File: src/rtl/trace_pkg.sv
// Shared types and constants for the pipeline trace buffer.
package trace_pkg;

   typedef enum logic [1:0] {
      IDLE  = 2'd0,
      ARMED = 2'd1,
      POST  = 2'd2,
      DONE  = 2'd3
   } trace_state_t;

   localparam int TRACE_TS_W = 32;

endpackage

File: src/rtl/trace_ram.sv
// Simple dual-port trace storage: one write port, one registered read port.
// Contents are not cleared by reset; only the read register is.
module trace_ram #(
   parameter int WIDTH = 64,
   parameter int DEPTH = 16
) (
   input  logic                     clk,
   input  logic                     reset,
   input  logic                     we,
   input  logic [$clog2(DEPTH)-1:0] waddr,
   input  logic [WIDTH-1:0]         wdata,
   input  logic                     re,
   input  logic [$clog2(DEPTH)-1:0] raddr,
   output logic [WIDTH-1:0]         rdata
);

   logic [WIDTH-1:0] mem [DEPTH];

   always_ff @(posedge clk) begin
      if (we) begin
         mem[waddr] <= wdata;
      end
   end

   always_ff @(posedge clk) begin
      if (reset) begin
         rdata <= '0;
      end else if (re) begin
         rdata <= mem[raddr];
      end
   end

endmodule

File: src/rtl/pipeline_trace_buffer.sv
// Circular trace capture with PC-match trigger, post-trigger window and playback.
// Optional TRACE_TIMESTAMP_EN stores a free-running cycle stamp with every entry.
module pipeline_trace_buffer
   import trace_pkg::*;
#(
   parameter int XLEN      = 32,
   parameter int N_CH      = 2,
   parameter int DEPTH     = 16,
   parameter int POST_TRIG = 8
) (
   input  logic                       clk,
   input  logic                       reset,
   input  logic                       arm,
   input  logic                       trig_en,
   input  logic [XLEN-1:0]            trig_pc,
   input  logic                       cap_valid,
   input  logic [N_CH*XLEN-1:0]       cap_data,
   input  logic                       rd_req,
   output logic                       rd_valid,
   output logic [N_CH*XLEN-1:0]       rd_data,
   output logic                       rd_last,
   output logic                       triggered,
`ifdef TRACE_TIMESTAMP_EN
   output logic [TRACE_TS_W-1:0]      rd_ts,
`endif
   output logic [1:0]                 state,
   output logic [$clog2(DEPTH+1)-1:0] count
);

   localparam int AW = $clog2(DEPTH);
   localparam int CW = $clog2(DEPTH+1);
   localparam int DW = N_CH*XLEN;
   localparam logic [CW-1:0] FULL     = CW'(DEPTH);
   localparam logic [AW:0]   POST_LIM = (AW+1)'(POST_TRIG);
`ifdef TRACE_TIMESTAMP_EN
   localparam int RW = DW + TRACE_TS_W;
`else
   localparam int RW = DW;
`endif

   trace_state_t  state_q, state_d;
   logic [AW-1:0] wr_ptr_q, wr_ptr_d, rd_ptr_q, rd_ptr_d, post_q, post_d;
   logic [CW-1:0] count_q, count_d, rem_q, rem_d;
   logic          trig_q, trig_d;
   logic          trigger_hit, wr_en, rd_fire;
   logic [RW-1:0] wdata, rdata;

   assign trigger_hit = cap_valid & trig_en & (cap_data[XLEN-1:0] == trig_pc);
   assign wr_en   = ~arm & cap_valid & ((state_q == ARMED) | (state_q == POST));
   assign rd_fire = ~arm & rd_req & (state_q == DONE) & (rem_q != '0);

   always_comb begin
      state_d  = state_q;
      wr_ptr_d = wr_ptr_q;
      count_d  = count_q;
      post_d   = post_q;
      rd_ptr_d = rd_ptr_q;
      rem_d    = rem_q;
      trig_d   = trig_q;
      if (arm) begin
         state_d  = ARMED;
         wr_ptr_d = '0;
         count_d  = '0;
         post_d   = '0;
         rd_ptr_d = '0;
         rem_d    = '0;
         trig_d   = 1'b0;
      end else begin
         unique case (state_q)
            IDLE: ;
            ARMED, POST: begin
               if (cap_valid) begin
                  wr_ptr_d = wr_ptr_q + 1'b1;
                  count_d  = (count_q == FULL) ? count_q : count_q + 1'b1;
                  if (state_q == ARMED) begin
                     if (trigger_hit) begin
                        trig_d  = 1'b1;
                        state_d = (POST_TRIG == 0) ? DONE : POST;
                     end
                  end else begin
                     post_d = post_q + 1'b1;
                     if (({1'b0, post_q} + 1'b1) == POST_LIM) state_d = DONE;
                  end
               end
               // Playback starts at the oldest entry of the frozen window.
               if (state_d == DONE) begin
                  rd_ptr_d = wr_ptr_d - count_d[AW-1:0];
                  rem_d    = count_d;
               end
            end
            DONE: begin
               if (rd_fire) begin
                  rd_ptr_d = rd_ptr_q + 1'b1;
                  rem_d    = rem_q - 1'b1;
               end
            end
         endcase
      end
   end

   always_ff @(posedge clk) begin
      if (reset) begin
         state_q  <= IDLE;
         wr_ptr_q <= '0;
         count_q  <= '0;
         post_q   <= '0;
         rd_ptr_q <= '0;
         rem_q    <= '0;
         trig_q   <= 1'b0;
         rd_valid <= 1'b0;
         rd_last  <= 1'b0;
      end else begin
         state_q  <= state_d;
         wr_ptr_q <= wr_ptr_d;
         count_q  <= count_d;
         post_q   <= post_d;
         rd_ptr_q <= rd_ptr_d;
         rem_q    <= rem_d;
         trig_q   <= trig_d;
         rd_valid <= rd_fire;
         rd_last  <= rd_fire & (rem_q == CW'(1));
      end
   end

`ifdef TRACE_TIMESTAMP_EN
   logic [TRACE_TS_W-1:0] ts_q;

   always_ff @(posedge clk) begin
      if (reset) ts_q <= '0;
      else       ts_q <= ts_q + 1'b1;
   end

   assign wdata = {ts_q, cap_data};
   assign rd_ts = rdata[RW-1 -: TRACE_TS_W];
`else
   assign wdata = cap_data;
`endif

   trace_ram #(.WIDTH(RW), .DEPTH(DEPTH)) u_ram (
      .clk   (clk),
      .reset (reset),
      .we    (wr_en),
      .waddr (wr_ptr_q),
      .wdata (wdata),
      .re    (rd_fire),
      .raddr (rd_ptr_q),
      .rdata (rdata)
   );

   assign rd_data   = rdata[DW-1:0];
   assign triggered = trig_q;
   assign state     = state_q;
   assign count     = count_q;

endmodule

File: config.mk
export PLATFORM = asap7
export DESIGN_NAME = pipeline_trace_buffer
export DESIGN_NICKNAME = d
export VERILOG_FILES = /design/src/rtl/trace_pkg.sv /design/src/rtl/trace_ram.sv /design/src/rtl/pipeline_trace_buffer.sv
export SDC_FILE = /design/constraint.sdc
export NUM_CORES = 1
export LEC_CHECK = 0
export BUFFER_PORTS_ARGS = -buffer_cell BUFx2_ASAP7_75t_R
export CORE_MARGIN = 1
export CORE_UTILIZATION = 25
export CORNER = TC
export CTS_BUF_LIST = BUFx8_ASAP7_75t_R
export CTS_CLUSTER_DIAMETER = 5
export DETAILED_ROUTE_END_ITERATION = 6
export GPL_ROUTABILITY_DRIVEN = 0
export SYNTH_ARGS = -nofsm -noshare
export SYNTH_HDL_FRONTEND = slang
export SYNTH_SLANG_ARGS = --single-unit
File: constraint.sdc
# times in ps, capacitances in fF
create_clock -name clk -period 430 [get_ports clk]
set_input_delay 86 -clock clk [delete_from_list [all_inputs] [get_ports clk]]
set_output_delay 86 -clock clk [all_outputs]
set_load 5 [all_outputs]
==> flow_summary.toml, run 1 <==
[power_and_ir_drop]
power_density_mw_per_mm2 = 7880
leakagePower_nw = 803
vdd_drop_max_mv = 2.70

[clock_network]
post_cts.repair.setup_buffers = 0
cts.hold.buffers_added = 7
clk_pin_slew_ps = 16
cts_root_buf = "BUFx8"
cts_buffers = 150
htree_levels = 4
cts_buffer_depth = 4
clock_latency_ps = 121
cts_tree = "built"
cts_sinks = 1115
cts_resized = 0

[layout]
num-fill-cells = 12838
final_common_cell = "DFFHQNx1"
mostFrequentLayoutCells = "DFFHQNx1, AO21x1, NOR2x1, INVx1, NAND2x1"
final_core_util_pct = 26.7
finalNetCount = 6214
synthToLayoutAreaGrowth_pct = 6.10
drive_gt1_share_pct = 19.8
diodes = 0

[worst_setup_path]
crit_fanout = 95
worstReg2RegStart = "rd_ptr_q[0]$_SDFFE_PP0P_"
worst-r2r-setup-slack_ps = 10
r2r_cells = 8
startpoint_type = "register"
critPathSlowestCell = "DFFHQNx3"
cp.arrival_ps = 524
r2r-end = "u_ram.rdata[27]$_SDFFE_PP0P_"
endpoint_kind = "register"
cp_slowest_stage_delay_ps = 78
required_ps = 534
worst_path_dominant_cell_family = "simple AND/OR/NAND/NOR gates"
crit_type = "register to register"
critPathBufInv = 2
worstPathCellList = "BUFx3 -> BUFx24 -> NAND2x1 -> OA211x2 -> OR3x1 -> AND3x1 -> OR3x1 -> AND3x1"

[logic_synthesis]
synth_cell_type_count = 30
syn_area_per_cell_um2 = 0.123
synth-main-ff-cell = "DFFHQNx1"
async_flop_share_pct = 0
ys_warn_count = 1
ys_seq_area_share_pct = 42.9
synth_seq_cells = 1115
syn_area_um2 = 758
syn_nets = 6247
syn_inst = 6143

[routing]
wl_per_cell_um = 2.60
dr.pass1.iters = 5
vias_per_cell = 7.37
drcViolationCount = 0
routed_wl_um = 17700
drt_iter0_drc = 962
ant_nets = 0
vias = 50297

[run]
cap_viol_max_count = 0

[timing]
period_share_pct = 97.6
slew_headroom_pct = 23.0
rsz0062_at_grt = "no"
tightestPinTransition_ps = 246
period_needed_ps = 420
drv_slew = 0
hold_ws_ps = 13.5
hold_viol = 0
setup_viol = 0
fmax_mhz = 2380
fin_skew_ps = 12.1

[min_path]
hp-start = "cap_data[33]"
holdPathStages = 2
min_path_type = "primary input to register"
min_to = "u_ram.mem[14][33]$_DFFE_PP_"

[grt]
grt_pass1_wl_um = 26300
grt.total_usage_pct = 6.34
grt_pass1_vias = 45242
grt_overflow = 0
grt_start_max_net_pins = 96

[die]
initial_core_util_pct = 25.1
die_area_mm2 = 0.00325
io_pins = 176
rows = 203
coreArea_mm2 = 0.00302
die_w_um = 57.1
die_height_um = 57.1

[run_status]
outcome = "completed"

[placed_design]
io_buffers = 175
dp_hpwl_um = 10900
[area by class of cell]
class                           instances  area [µm²]  area share [%]
Inverter                              607        26.7            3.32
Multi-Input combinational cell       3856         358            44.6
Sequential cell                      1115         325            40.5
Timing Repair Buffer                  380        39.5            4.91
Clock inverter                         76        4.77           0.593
Clock buffer                          180        31.5            3.92
Tap cell                              611        17.8            2.22
[per-stage QoR]
stage	instances	setup WS [ps]	TNS [ps]	cell area (µm²)	power [mW]
after floorplan	6143	24.6	0	758	3.73
after global placement	6562	-1.02	-1.02	767	3.79
after detailed placement	6562	9.23	0	767	3.80
after CTS	6825	32.3	0	804	6.37
after global routing	6825	16.1	0	804	6.50
final	6825	10.1	0	804	6.33
[registers in the layout, summed over array words and instances (netlist names), 2 cells and up]
signal	cells
count	5
wr_ptr_q	4
state	2
post_q	4
rd_ptr_q	4
u_ram.rdata	64
rem_q	5
u_ram.mem	1024
[synth_stat cells (all sizes together) (4+ instances only)]
| library cell | number | area [µm²] |
|---|---|---|
| DFFHQN | 1115 | 325 |
| AO21 | 1037 | 90.7 |
| NOR2 | 1033 | 90.4 |
| INV | 607 | 26.6 |
| NAND2 | 582 | 50.9 |
| BUF | 565 | 47.6 |
| OA211 | 521 | 60.8 |
| OR3 | 328 | 28.7 |
| AND3 | 211 | 18.5 |
| XNOR2 | 50 | 8.02 |
| AND2 | 34 | 2.97 |
| AND4 | 12 | 1.22 |
| OA21 | 11 | 1.12 |
| OR4 | 9 | 0.933 |
| OAI21 | 6 | 0.700 |
| OR2 | 5 | 0.437 |
| OA31 | 4 | 0.875 |
[routing by layer]
metal  GRT usage [%]  part of all wire, %  up-vias  routed length [µm]
M1                 -                    -    19987                   -
M2              15.5                   43    27767                7630
M3              12.6                   47     2174                8280
M4              1.54                  7.9      361                1400
M5              1.22                  2.5        8                 435
M6                 0                0.056        0                  10
M7                 0                    0        -                   0
[report_power, final]
group / leakage (nW) / switching, mW / internal (mW)
registers: 239 / 0.0647 / 3.21
clock network: 47.1 / 1.17 / 1.46
logic: 517 / 0.178 / 0.252
[how the worst max path moves through the flow]
stage                             start                            to  slack (ps)  cells after the start
2_1_floorplan     count[1]$_SDFFE_PP0P_      rd_ptr_q[3]$_SDFFE_PP0P_          25                     12
3_3_place_gp                  cap_valid      rd_ptr_q[3]$_SDFFE_PP0P_          -1                     12
3_5_place_dp                  cap_valid      rd_ptr_q[3]$_SDFFE_PP0P_           9                     12
4_1_cts           count[1]$_SDFFE_PP0P_      rd_ptr_q[3]$_SDFFE_PP0P_          32                     12
5_1_grt        rd_ptr_q[0]$_SDFFE_PP0P_  u_ram.rdata[29]$_SDFFE_PP0P_          16                      8
6_report       rd_ptr_q[0]$_SDFFE_PP0P_  u_ram.rdata[27]$_SDFFE_PP0P_          10                      8
[kinds of logic after synthesis]
group	Yosys count	synth area share, %
AO/OA/AOI/OAI	1584	20.4
XOR/XNOR	53	1.12
adder cells (fa/ha/maj)	2	0.0539
buffers and inverters	1172	9.79
flip-flops	1115	42.9
AND/OR/NAND/NOR	2217	25.7
No activity file was read; power rests on OpenSTA's default activity.
==> inputs of run 2 (changes only) <==
--- a/config.mk
+++ b/config.mk
@@ -6,6 +6,8 @@
 export NUM_CORES = 1
 export LEC_CHECK = 0
 export BUFFER_PORTS_ARGS = -buffer_cell BUFx2_ASAP7_75t_R
+export CELL_PAD_IN_SITES_DETAIL_PLACEMENT = 0
+export CELL_PAD_IN_SITES_GLOBAL_PLACEMENT = 2
 export CORE_MARGIN = 1
 export CORE_UTILIZATION = 25
 export CORNER = TC
@@ -13,6 +15,7 @@
 export CTS_CLUSTER_DIAMETER = 5
 export DETAILED_ROUTE_END_ITERATION = 6
 export GPL_ROUTABILITY_DRIVEN = 0
+export PLACE_DENSITY_LB_ADDON = 0.1
 export SYNTH_ARGS = -nofsm -noshare
 export SYNTH_HDL_FRONTEND = slang
 export SYNTH_SLANG_ARGS = --single-unit
==> run 2 against run 1 <==
  * First-iteration DRC count rose by 9.9%
  * Combinational power rose by 4%
  * Critical path depth did not move
  * Clock power rose by 54%
  * Setup slack improved by 13 ps
  * Largest cell class unchanged
==> flow_summary.toml, run 2 (synthesized netlist as in run 1, its figures left out) <==
[clock_network]
cts_sinks = 1115
clock_latency_ps = 126
clk_pin_slew_ps = 13
post_cts.repair.setup_buffers = 0
cts_buffers = 264
cts_root_buf = "BUFx8"
htree_levels = 5
cts_buffer_depth = 4
cts_tree = "built"
cts_resized = 0

[placed_design]
dp_slack_ps = -20.7
dp_hpwl_um = 12800
placed_cell_area_um2 = 771
io_buffers = 175
dp.cells = 6600

[routing]
routed_wl_um = 21400
wl_per_cell_um = 3.02
ant_nets = 0
drt_iter0_drc = 1057
vias_per_cell = 7.25
vias = 51542
drcViolationCount = 0
dr.pass1.iters = 4

[worst_setup_path]
worstPathCellList = "BUFx6f -> BUFx24 -> NAND2x1 -> OA211x2 -> OR3x1 -> AND3x1 -> OR3x1 -> AND3x1"
worst_path_dominant_cell_family = "simple AND/OR/NAND/NOR gates"
cp_slowest_stage_delay_ps = 85
cp.arrival_ps = 514
crit_type = "register to register"
r2r_cells = 8
crit_fanout = 55
critPathBufInv = 2
critPathSlowestCell = "DFFHQNx3"
startpoint_type = "register"
crit_cells = 8
endpoint_kind = "register"
required_ps = 537

[min_path]
holdPathStages = 2
min_path_type = "primary input to register"

[power_and_ir_drop]
total_power_mw = 7.80
power_density_mw_per_mm2 = 9290
leakagePower_nw = 852
vdd_drop_max_mv = 2.34

[timing]
fmax_mhz = 2460
hold_ws_ps = 18.1
hold_viol = 0
period_needed_ps = 407
rsz0062_at_grt = "no"
fin_skew_ps = 9.72
period_share_pct = 94.6
setup_viol = 0
tns_ps = 0
slew_headroom_pct = 37.4
drv_slew = 0
setup_ws_ps = 23.1
tightestPinTransition_ps = 200

[layout]
reg.largest.list = "u_ram.mem x1024, u_ram.rdata x64"
diodes = 0
final_common_cell = "DFFHQNx1"
regMostFlops = "u_ram.mem"
multi_input_comb_area_um2 = 358
finalNetCount = 6402
final_core_util_pct = 27.8
seq_area_um2 = 325
instances_no_fill = 7105
drive_gt1_share_pct = 23.3
finalInstanceArea_um2 = 840
mostFrequentLayoutCells = "DFFHQNx1, AO21x1, NOR2x1, INVx1, NAND2x1"
num-fill-cells = 14108
largest_reg_flops = 1024
synthToLayoutAreaGrowth_pct = 10.8

[die]
io_pins = 176
rows = 203
die_height_um = 57.1
coreArea_mm2 = 0.00302
die_w_um = 57.1
die_area_mm2 = 0.00325
initial_core_util_pct = 25.1

[run_status]
outcome = "completed"

[grt]
grt.total_usage_pct = 7.67
grt_start_max_net_pins = 86
grt_pass1_wl_um = 30400
grt_pass1_vias = 47219
grt_overflow = 0

[run]
cap_viol_max_count = 0
[run 2: cell types whose count changed in the layout (fill, tap and decap cells not counted), moves of 4 or more]
cell,before,now
INVx3,10,35
BUFx24,10,6
INVx1,647,642
BUFx8,180,310
BUFx3,108,119
INVx4,10,27
BUFx6f,67,94
INVx2,8,43
BUFx10,13,17
BUFx2,182,218
[run 2: worst paths after layout]
path	from	endpoint	slack (ps)
worst max-delay path	rd_ptr_q[0]$_SDFFE_PP0P_	u_ram.rdata[44]$_SDFFE_PP0P_	23
worst min-delay path	cap_data[63]	u_ram.mem[8][63]$_DFFE_PP_	18
worst max register to register	rd_ptr_q[0]$_SDFFE_PP0P_	u_ram.rdata[44]$_SDFFE_PP0P_	23
worst min register to register	u_ram.rdata[50]$_SDFFE_PP0P_	u_ram.rdata[50]$_SDFFE_PP0P_	66
[run 2: layout make-up]
| cell class | instances | area share [%] |
|---|---|---|
| clock buffers | 310 | 6.46 |
| flip-flops and latches | 1115 | 38.7 |
| multi-input cells | 3856 | 42.7 |
| inverters | 607 | 3.18 |
| repair buffers | 454 | 5.49 |
| well taps | 611 | 2.12 |
| clock inverters | 152 | 1.31 |
[run 2: routing by layer]
metal,track usage [%],wire length (µm),vias to the layer above
M7,0,0,-
M6,0,0,0
M5,1.38,507,0
M4,1.69,1000,472
M3,14.5,9510,1528
M2,19.9,10400,29086
M1,-,-,20456
[run 2: what timing repair did]
item,CTS,global route
hold endpoints to repair,511,0
hold buffers,43,0
endpoints found under the setup margin,0,0
[run 2: power by group]
part	total (mW)	switching, mW	internal [mW]
clock network	4.06	1.53	2.53
registers	3.29	0.0645	3.22
logic	0.447	0.190	0.257
total	7.80	1.79	6.01
[run 2: worst reg2reg max path, stage by stage (launching register included)]
cell	delay [ps]
DFFHQNx3	85
BUFx6f	37
BUFx24	56
NAND2x1	78
OA211x2	31
OR3x1	18
AND3x1	30
OR3x1	26
AND3x1	27
==> inputs of run 3 (changes only) <==
--- a/config.mk
+++ b/config.mk
@@ -6,8 +6,8 @@
 export NUM_CORES = 1
 export LEC_CHECK = 0
 export BUFFER_PORTS_ARGS = -buffer_cell BUFx2_ASAP7_75t_R
-export CELL_PAD_IN_SITES_DETAIL_PLACEMENT = 0
-export CELL_PAD_IN_SITES_GLOBAL_PLACEMENT = 2
+export CELL_PAD_IN_SITES_DETAIL_PLACEMENT = 1
+export CELL_PAD_IN_SITES_GLOBAL_PLACEMENT = 1
 export CORE_MARGIN = 1
 export CORE_UTILIZATION = 25
 export CORNER = TC
==> run 3 against run 2 <==
  * First-iteration DRC count shrank 1.4%
  * Via count is 0.33% higher
  * Utilization down 0.083 points
  * Combinational power barely moved
  * Critical path type unchanged
  * Highest routed layer unchanged
==> flow_summary.toml, run 3 (synthesized netlist as in run 1, its figures left out) <==
[run_status]
outcome = "completed"

[routing]
wl_per_cell_um = 3.02
ant_nets = 0
dr.pass1.iters = 4
vias = 51714
vias_per_cell = 7.27
drt_iter0_drc = 1042
routed_wl_um = 21500
drcViolationCount = 0

[worst_setup_path]
endpoint_kind = "register"
r2r-end = "rd_ptr_q[3]$_SDFFE_PP0P_"
worstReg2RegStart = "count[3]$_SDFFE_PP0P_"
crit_fanout = 4
r2r_cells = 12
worst-r2r-setup-slack_ps = 28
cp.arrival_ps = 522
startpoint_type = "register"
crit_type = "register to register"
required_ps = 550

[layout]
multi_input_comb_area_um2 = 358
num-fill-cells = 15875
final_core_util_pct = 27.8
final_common_cell = "DFFHQNx1"
seq_area_um2 = 325
mostFrequentLayoutCells = "DFFHQNx1, AO21x1, NOR2x1, INVx1, NAND2x1"
drive_gt1_share_pct = 23.4
largest_reg_flops = 1024
synthToLayoutAreaGrowth_pct = 10.5
diodes = 0
regMostFlops = "u_ram.mem"
finalNetCount = 6410
reg.largest.list = "u_ram.mem x1024, u_ram.rdata x64"

[run]
cap_viol_max_count = 0

[min_path]
holdPathStages = 3
min_to = "u_ram.mem[14][60]$_DFFE_PP_"
hp-start = "cap_data[60]"
min_path_type = "primary input to register"

[die]
die_area_mm2 = 0.00325
rows = 203
io_pins = 176
die_height_um = 57.1
initial_core_util_pct = 25.1
coreArea_mm2 = 0.00302
die_w_um = 57.1

[grt]
grt_pass1_vias = 48982
grt.total_usage_pct = 7.70
grt_overflow = 0
grt_pass1_wl_um = 30800
grt_start_max_net_pins = 95

[power_and_ir_drop]
vdd_drop_max_mv = 2.78
power_density_mw_per_mm2 = 9090
leakagePower_nw = 847

[clock_network]
clk_pin_slew_ps = 13
post_cts.repair.setup_buffers = 0
clock_latency_ps = 128
cts_sinks = 1115
cts_buffers = 242
cts_tree = "built"
cts_root_buf = "BUFx8"
htree_levels = 4
cts_buffer_depth = 4

[placed_design]
dp_hpwl_um = 13000
io_buffers = 175

[timing]
rsz0062_at_grt = "no"
slew_headroom_pct = 43.1
tightestPinTransition_ps = 182
drv_slew = 0
fin_skew_ps = 10.1
setup_viol = 0
period_share_pct = 93.5
hold_viol = 0
period_needed_ps = 402
tns_ps = 0
fmax_mhz = 2490
run 3: worst max path at each step:
stage / startpoint / to / slack (ps) / cells past startpoint
after global placement: cap_valid / rd_ptr_q[3]$_SDFFE_PP0P_ / 0.7 / 12
after detailed placement: cap_data[22] / rem_q[3]$_SDFFE_PP0P_ / 4 / 8
after global routing: count[3]$_SDFFE_PP0P_ / rd_ptr_q[3]$_SDFFE_PP0P_ / 14 / 12
final: count[3]$_SDFFE_PP0P_ / rd_ptr_q[3]$_SDFFE_PP0P_ / 28 / 12
after CTS: count[3]$_SDFFE_PP0P_ / rd_ptr_q[3]$_SDFFE_PP0P_ / 26 / 12
after floorplan: count[1]$_SDFFE_PP0P_ / rd_ptr_q[3]$_SDFFE_PP0P_ / 25 / 12
run 3: final cells by class:
type | instances | area share (%)
clock buffer | 292 | 6.10
clock inverter | 151 | 1.26
inverter | 607 | 3.19
multi-input combinational | 3856 | 42.8
sequential | 1115 | 38.9
tap | 611 | 2.13
timing repair buffer | 484 | 5.64
run 3: worst max-delay path, stage by stage, from the launching register on:
cell and delay [ps]:
DFFHQNx1 57, INVx1 23, OR4x1 45, AO21x1 28, AND2x2 25, FAx1 20
INVx1 18, FAx1 28, XNOR2x2 41, XNOR2x2 29, XNOR2x2 34, OA21x2 24
AO21x1 20
run 3: through the flow:
step | setup slack, ps | hold WS, ps | instance area (µm²) | std cells | total power, mW
after floorplan | 24.6 | 63.6 | 758 | 6143 | 3.73
after global placement | 0.651 | 65.8 | 771 | 6612 | 3.81
after detailed placement | 3.87 | 65.7 | 771 | 6612 | 3.81
after CTS | 25.6 | 0.0925 | 837 | 7116 | 7.69
after global routing | 13.8 | 5.26 | 837 | 7116 | 7.86
final | 28.0 | 22.6 | 837 | 7116 | 7.61
run 3: repair_timing:
item | in CTS | in global routing
gates resized for setup | 0 | 0
hold endpoints to repair | 634 | 0
hold buffers | 61 | 0
run 3: report_power, final:
part	internal [mW]	switching (mW)
sequential	3.22	0.0642
clock	2.38	1.49
combinational	0.258	0.191
run 3: metal layers:
layer  GRT usage, %  vias to the layer above  routed length [µm]
M5             1.35                        0                 500
M7                0                        -                   0
M4             1.55                      455                 899
M3             14.9                     1382                9730
M2             19.7                    29403               10400
M6                0                        0                   0
M1                -                    20474                   -
